[src/rtl/lcd_seq_ctrl.sv]
// -----------------------------------------------------------------------------
// lcd_seq_ctrl
//
// Sequencer for the lcd_write_cmd_data I2C byte writer, which drives an LCD1602
// through its PCF8574 backpack.
//
// After reset the sequencer does the following, in order:
//   1. It waits out LCD power-up.
//   2. It issues the 4-bit-mode init command list.
//   3. It redraws both display lines from a 32-byte character buffer.
// After that the host edits characters through a write port and asks for
// redraws with a one-cycle refresh pulse.
//
// Ports:
//   clk_i           system clock
//   rst_ni          asynchronous active-low reset
//   buf_we_i        character buffer write strobe
//   buf_addr_i      buffer index (0-15 line 1, 16-31 line 2)
//   buf_wdata_i     ASCII character to store
//   refresh_i       single-cycle full-screen redraw request
//   init_done_o     high once the init sequence has completed
//   busy_o          high while a byte transfer or timed wait is in progress
//   err_o           sticky wr_done timeout flag
//   wr_ena_o        enable to the writer
//   wr_data_o       byte to the writer
//   wr_cmd_data_o   0 = command, 1 = data
//   wr_done_i       single-cycle completion pulse from the writer
// -----------------------------------------------------------------------------
module lcd_seq_ctrl #(
  parameter int unsigned PWRUP_CYCLES = 1_500_000,
  parameter int unsigned CLR_CYCLES   = 200_000,
  parameter int unsigned DONE_TIMEOUT = 2_000_000
) (
  input  logic       clk_i,
  input  logic       rst_ni,
  input  logic       buf_we_i,
  input  logic [4:0] buf_addr_i,
  input  logic [7:0] buf_wdata_i,
  input  logic       refresh_i,
  output logic       init_done_o,
  output logic       busy_o,
  output logic       err_o,
  output logic       wr_ena_o,
  output logic [7:0] wr_data_o,
  output logic       wr_cmd_data_o,
  input  logic       wr_done_i
);

  localparam int CNT_W = 21;

  // Counters compare against "last cycle" values, so a wait of N cycles
  // spends exactly N clocks in the waiting state.
  localparam logic [CNT_W-1:0] PWRUP_LAST = CNT_W'(PWRUP_CYCLES - 1);
  localparam logic [CNT_W-1:0] CLR_LAST   = CNT_W'(CLR_CYCLES - 1);
  localparam logic [CNT_W-1:0] DONE_LAST  = CNT_W'(DONE_TIMEOUT - 1);

  localparam logic [5:0] INIT_LAST    = 6'd5;
  localparam logic [5:0] REFRESH_LAST = 6'd33;

  typedef enum logic [2:0] {
    ST_PWRUP,
    ST_INIT_ISSUE,
    ST_INIT_WAIT,
    ST_CLR_WAIT,
    ST_REF_ISSUE,
    ST_REF_WAIT,
    ST_IDLE
  } state_e;

  state_e           state_q;
  logic [CNT_W-1:0] waitCnt_q;
  logic [CNT_W-1:0] waitCnt_d;
  logic [5:0]       xferIdx_q;
  logic             pending_q;
  logic             wrEna_q;
  logic [7:0]       wrData_q;
  logic             wrCmdData_q;
  logic             initDone_q;
  logic             busy_q;
  logic             err_q;
  logic [7:0]       charBuf_q [32];

  logic [7:0]       initCmd;
  logic [7:0]       refByte;
  logic             refIsData;
  logic [4:0]       refBufIdx;

  assign wr_ena_o      = wrEna_q;
  assign wr_data_o     = wrData_q;
  assign wr_cmd_data_o = wrCmdData_q;
  assign init_done_o   = initDone_q;
  assign busy_o        = busy_q;
  assign err_o         = err_q;

  // Saturating increment shared by every timed wait.
  assign waitCnt_d = (waitCnt_q == '1) ? waitCnt_q : waitCnt_q + CNT_W'(1);

  // Init command list for HD44780 4-bit mode: wake-up pair, function set,
  // display on, entry mode, clear.
  always_comb begin
    initCmd = 8'h01;
    case (xferIdx_q)
      6'd0:    initCmd = 8'h33;
      6'd1:    initCmd = 8'h32;
      6'd2:    initCmd = 8'h28;
      6'd3:    initCmd = 8'h0C;
      6'd4:    initCmd = 8'h06;
      default: initCmd = 8'h01;
    endcase
  end

  // Maps a refresh transfer index to its byte.
  //   Index 0 is the line-1 cursor command.
  //   Indices 1-16 are line-1 characters.
  //   Index 17 is the line-2 cursor command.
  //   Indices 18-33 are line-2 characters.
  always_comb begin
    refBufIdx = 5'd0;
    refByte   = 8'h80;
    refIsData = 1'b0;
    if (xferIdx_q == 6'd0) begin
      refByte = 8'h80;
    end else if (xferIdx_q <= 6'd16) begin
      refBufIdx = 5'(xferIdx_q - 6'd1);
      refByte   = charBuf_q[refBufIdx];
      refIsData = 1'b1;
    end else if (xferIdx_q == 6'd17) begin
      refByte = 8'hC0;
    end else begin
      refBufIdx = 5'(xferIdx_q - 6'd2);
      refByte   = charBuf_q[refBufIdx];
      refIsData = 1'b1;
    end
  end

  // Character buffer. Host writes land in any state. The sequencer copies a
  // byte into wr_data on the issue edge, so a write in that same cycle is
  // only seen by the next refresh.
  always_ff @(posedge clk_i or negedge rst_ni) begin
    if (!rst_ni) begin
      for (int i = 0; i < 32; i++) begin
        charBuf_q[i] <= 8'h20;
      end
    end else if (buf_we_i) begin
      charBuf_q[buf_addr_i] <= buf_wdata_i;
    end
  end

  // Main sequencer.
  // Each ISSUE state raises wr_ena with stable data. Its WAIT state holds the
  // data until wr_done arrives, then drops wr_ena. Going back through ISSUE
  // therefore guarantees at least one low cycle between bytes.
  // A missing wr_done aborts the sequence:
  //   - before init has completed, the sequencer restarts power-up;
  //   - afterwards, it falls back to IDLE.
  always_ff @(posedge clk_i or negedge rst_ni) begin
    if (!rst_ni) begin
      state_q     <= ST_PWRUP;
      waitCnt_q   <= '0;
      xferIdx_q   <= '0;
      pending_q   <= 1'b0;
      wrEna_q     <= 1'b0;
      wrData_q    <= 8'h00;
      wrCmdData_q <= 1'b0;
      initDone_q  <= 1'b0;
      busy_q      <= 1'b1;
      err_q       <= 1'b0;
    end else begin
      // Requests outside IDLE collapse into one pending redraw.
      if (refresh_i && (state_q != ST_IDLE)) begin
        pending_q <= 1'b1;
      end

      case (state_q)
        ST_PWRUP: begin
          if (waitCnt_q >= PWRUP_LAST) begin
            waitCnt_q <= '0;
            xferIdx_q <= '0;
            state_q   <= ST_INIT_ISSUE;
          end else begin
            waitCnt_q <= waitCnt_d;
          end
        end

        ST_INIT_ISSUE: begin
          wrEna_q     <= 1'b1;
          wrData_q    <= initCmd;
          wrCmdData_q <= 1'b0;
          waitCnt_q   <= '0;
          state_q     <= ST_INIT_WAIT;
        end

        ST_INIT_WAIT: begin
          if (wr_done_i) begin
            wrEna_q <= 1'b0;
            if (xferIdx_q == INIT_LAST) begin
              waitCnt_q <= '0;
              state_q   <= ST_CLR_WAIT;
            end else begin
              xferIdx_q <= xferIdx_q + 6'd1;
              state_q   <= ST_INIT_ISSUE;
            end
          end else if (waitCnt_q >= DONE_LAST) begin
            err_q     <= 1'b1;
            wrEna_q   <= 1'b0;
            waitCnt_q <= '0;
            state_q   <= ST_PWRUP;
          end else begin
            waitCnt_q <= waitCnt_d;
          end
        end

        // The pending flag is cleared here because this automatic first
        // redraw already covers any request made before init finished.
        ST_CLR_WAIT: begin
          if (waitCnt_q >= CLR_LAST) begin
            initDone_q <= 1'b1;
            pending_q  <= 1'b0;
            xferIdx_q  <= '0;
            state_q    <= ST_REF_ISSUE;
          end else begin
            waitCnt_q <= waitCnt_d;
          end
        end

        ST_REF_ISSUE: begin
          wrEna_q     <= 1'b1;
          wrData_q    <= refByte;
          wrCmdData_q <= refIsData;
          waitCnt_q   <= '0;
          state_q     <= ST_REF_WAIT;
        end

        ST_REF_WAIT: begin
          if (wr_done_i) begin
            wrEna_q <= 1'b0;
            if (xferIdx_q == REFRESH_LAST) begin
              busy_q  <= 1'b0;
              state_q <= ST_IDLE;
            end else begin
              xferIdx_q <= xferIdx_q + 6'd1;
              state_q   <= ST_REF_ISSUE;
            end
          end else if (waitCnt_q >= DONE_LAST) begin
            err_q     <= 1'b1;
            wrEna_q   <= 1'b0;
            waitCnt_q <= '0;
            if (initDone_q) begin
              busy_q  <= 1'b0;
              state_q <= ST_IDLE;
            end else begin
              state_q <= ST_PWRUP;
            end
          end else begin
            waitCnt_q <= waitCnt_d;
          end
        end

        ST_IDLE: begin
          if (pending_q || refresh_i) begin
            pending_q <= 1'b0;
            xferIdx_q <= '0;
            busy_q    <= 1'b1;
            state_q   <= ST_REF_ISSUE;
          end
        end

        default: begin
          wrEna_q <= 1'b0;
          busy_q  <= 1'b1;
          state_q <= ST_PWRUP;
        end
      endcase
    end
  end

endmodule
[config.mk]
export PLATFORM = asap7
export DESIGN_NAME = lcd_seq_ctrl
export DESIGN_NICKNAME = d
export VERILOG_FILES = /design/src/rtl/lcd_seq_ctrl.sv
export SDC_FILE = /design/constraint.sdc
export NUM_CORES = 1
export LEC_CHECK = 0
export ABC_AREA = 1
export BUFFER_PORTS_ARGS = -buffer_cell BUFx2_ASAP7_75t_R
export CELL_PAD_IN_SITES_DETAIL_PLACEMENT = 0
export CELL_PAD_IN_SITES_GLOBAL_PLACEMENT = 1
export CORE_ASPECT_RATIO = 1.5
export CORE_MARGIN = 1
export CORE_UTILIZATION = 33
export CORNER = WC
export CTS_BUF_LIST = BUFx2_ASAP7_75t_R BUFx4_ASAP7_75t_R BUFx8_ASAP7_75t_R
export DETAILED_ROUTE_END_ITERATION = 8
export PLACE_DENSITY = 0.61
export SKIP_CTS_REPAIR_TIMING = 1
export SYNTH_ARGS = -nofsm -noshare
export SYNTH_HDL_FRONTEND = slang
export SYNTH_SLANG_ARGS = --single-unit
[constraint.sdc]
# times in ps, capacitances in fF
create_clock -name clk_i -period 1020 [get_ports clk_i]
set_input_delay 102 -clock clk_i [delete_from_list [all_inputs] [get_ports clk_i]]
set_output_delay 102 -clock clk_i [all_outputs]
set_load 5 [all_outputs]
==> results.py <==
metrics = {
    "status": {
        "status": "finished clean",
    },
    "global_routing": {
        "grt_pass1_wl_mm": 12.7,
        "grt_pass1_vias": 19600,
        "grt_util_all_layers": 0.100,
        "grt_max_degree": 62,
        "grt.overflow.total": 0,
    },
    "power_and_ir_drop": {
        "vdd_drop_max_uv": 801,
        "comb_power_share": 0.238,
        "power_density_nw_per_um2": 2170,
        "p_leak_nw": 3330,
        "power_frac_seq": 0.414,
        "p_sw_frac": 0.329,
        "power.share.clock": 0.347,
        "switchingPower_uw": 237,
        "p_int_uw": 479,
    },
    "die": {
        "die_area_um2": 1050,
        "die_h_um": 39.3,
        "pin_count": 31,
        "rows": 137,
        "core_area_um2": 917,
        "dieWidth_um": 26.8,
        "initial_core_util": 0.333,
    },
    "yosys": {
        "ys_types": 37,
        "synthXorXnorAreaFrac": 0.00892,
        "netlist_instances": 2402,
        "yosys_register_bits": 300,
        "ys_seq_area_frac": 0.372,
        "synthDominantCellAreaShare": 0.372,
        "yosysWarnings": 1,
        "synth_adder_area_share": 0,
        "synth_top_cell_by_area": "DFFASRHQNx1",
        "yosys.area_share.simple": 0.252,
        "synth_comb_area_leader": "compound AO/OA/AOI/OAI gates",
        "synth_area_um2": 306,
        "synth_area_leaders": "DFFASRHQNx1 (37%), NAND2x1 (12%), OAI21x1 (9.0%)",
        "syn_area_per_cell_um2": 0.127,
        "synth_compound_area_frac": 0.280,
    },
    "setup_path": {
        "required_ps": 1111,
        "crit_type": "reg2reg",
        "crit_start": "xferIdx_q[1]$_DFFE_PN0P_",
        "crit_path_max_fanout": 53,
        "crit_path_max_incr_delay_ps": 153,
        "slowest_stage": "AND2x2",
        "cp_cell_sequence": "BUFx6f > AND2x2 > BUFx3 > NAND2x1 > NAND2x1 > OAI21x1 > AOI21x1 > OAI21x1 > AOI21x1 > OAI21x1 > AOI21x1",
        "critPathCaptureType": "flip-flop",
        "cp.arrival_ps": 877,
        "reg2reg_from": "xferIdx_q[1]$_DFFE_PN0P_",
        "worst_setup_path_start_kind": "flip-flop",
    },
    "final_layout": {
        "multiInputGateArea_um2": 165,
        "layout_commonest_cell": "NAND2x1",
        "final_cell_mix": "NAND2x1 (415), NOR2x1 (300), DFFASRHQNx1 (300), TIEHIx1 (300), INVx1 (290)",
        "seqCellArea_um2": 114,
        "syn_to_final_growth_pct": 8.33,
        "fin_nets": 2683,
        "diodes": 0,
        "drive_above_1_share": 0.0977,
        "fillers": 4633,
    },
    "detailed_routing": {
        "postRouteAntennaNets": 0,
        "m4_length_um": 497,
        "dr.first_iter.drc_count": 377,
        "wl_m2_mm": 3.13,
        "top_layer_used": "M5",
        "wl_mm": 8.91,
        "post-route-drc-count": 0,
        "wl_m3_mm": 5.13,
        "vias": 22100,
        "first_pass_iters": 4,
        "viasPerCell": 7.43,
        "wl_per_cell_um": 3.00,
    },
    "place": {
        "place_hpwl_mm": 6.00,
        "gp_congestion": 0.595,
        "portBuffers": 30,
        "dp_slack_ps": 235,
    },
    "timing": {
        "period_share": 0.770,
        "hold_violations": 0,
        "period_minus_slack_ps": 786,
        "finClkSkew_ps": 7.72,
        "setup_viol": 0,
        "rsz0062_at_grt": "no",
        "clock.fmax_mhz": 1270,
        "slew_headroom": 0.0283,
        "layout_setup_ws_ps": 234,
        "worst_pin_slew_ps": 311,
        "fin_tns_setup_ps": 0,
        "finalMaxSlewViolations": 0,
    },
    "cts": {
        "cts_tree": "built",
        "clock_latency_ps": 123,
        "cts-root-buf": "BUFx8",
        "cts_buffer_depth": 3,
        "cts_max_level": 2,
        "cts_buffers": 40,
        "path_clk_slew_ps": 23,
        "clock_sinks": 300,
    },
    "min_path": {
        "hp-class": "in2async",
    },
    "job": {
        "maxCapViolations": 0,
    },
}
## worst paths after layout
path / to / slack, ps / depth (start not counted)
setup / recovery: wr_data_o[0]$_DFFE_PN0P_ / 234 / 11
hold / removal: charBuf_q[252]$_DFFE_PN0P_ / 16 / 2
setup reg to reg: wr_data_o[0]$_DFFE_PN0P_ / 234 / 11
hold reg to reg: err_o$_DFFE_PN0P_ / 82 / 1
max in group asynchronous: charBuf_q[37]$_DFFE_PN1P_ / 736 / 3
min in group clk_i: charBuf_q[193]$_DFFE_PN0P_ / 20 / 2
## routing by layer
metal  GRT usage  vias up
M7             0        -
M6             0        0
M4        0.0136       76
M2         0.206    13100
M3         0.245      910
M1             -     7984
M5        0.0151        0
## stage by stage
| stage | utilization | total power [mW] | instances | hold slack, ps | instance area, µm² |
|---|---|---|---|---|---|
| floorplan | - | 0.443 | 2701 | 59.2 | 319 |
| global placement | 0.350 | 0.472 | 2896 | 81.1 | 321 |
| detailed placement | 0.350 | 0.473 | 2896 | 82.5 | 321 |
| CTS | 0.361 | 0.724 | 2966 | -10.1 | 331 |
| global route | 0.361 | 0.746 | 2967 | 6.01 | 331 |
| finish | 0.361 | 0.720 | 2967 | 16.4 | 331 |
## cell families (layout without fill, tap and decap cells)
logic type	count (synthesis)	count (layout)
simple gates	843	843
flops	300	300
compound gates	778	778
buf+inv	463	455
other cells	1	300
xor+xnor	17	17
## synth_stat cells, drive strengths merged
cell         n
AND2        26
AND3        35
AND4         9
AND5         1
AO21       253
AO22         9
AO32         3
AOI21      143
AOI22       30
AOI221       1
BUF        154
DFFASRHQN  300
INV        309
NAND2      421
NAND3       32
NOR2       304
NOR3         3
OA21        41
OA211        2
OAI21      236
OAI22       60
OR2          1
OR3         10
OR4          1
TIEHI        1
XOR2        17
## power by group through the flow
stage / Combinational (mW) / Clock (mW) / Sequential [mW]
6_report: 0.172 / 0.250 / 0.298
5_1_grt: 0.181 / 0.264 / 0.301
4_1_cts: 0.172 / 0.254 / 0.298
3_5_place_dp: 0.170 / 0 / 0.303
3_3_place_gp: 0.170 / 0 / 0.302
2_1_floorplan: 0.144 / 0 / 0.299
## registers in the layout (all words and copies together), names as in the netlist, 3 cells and up
name	flops
waitCnt_q	21
xferIdx_q	6
charBuf_q	256
state_q	3
wr_data_o	8
## cell type report
cell class	instances	area share
clock inverter	7	0.00141
tie	300	0.0396
inverter	309	0.0422
sequential	300	0.343
timing repair buffer	76	0.0197
clock buffer	63	0.0299
tap	274	0.0241
multi-input combinational	1638	0.500
## critical path: cells and delay by family, from the launching register on
kind                   cells  cell delay, ps
AOI/OAI and AO/OA          6             155
buffers and inverters      2             229
and+or+nand+nor            3             205
DFF                        1             139
Power figures use the tool's default switching activity.
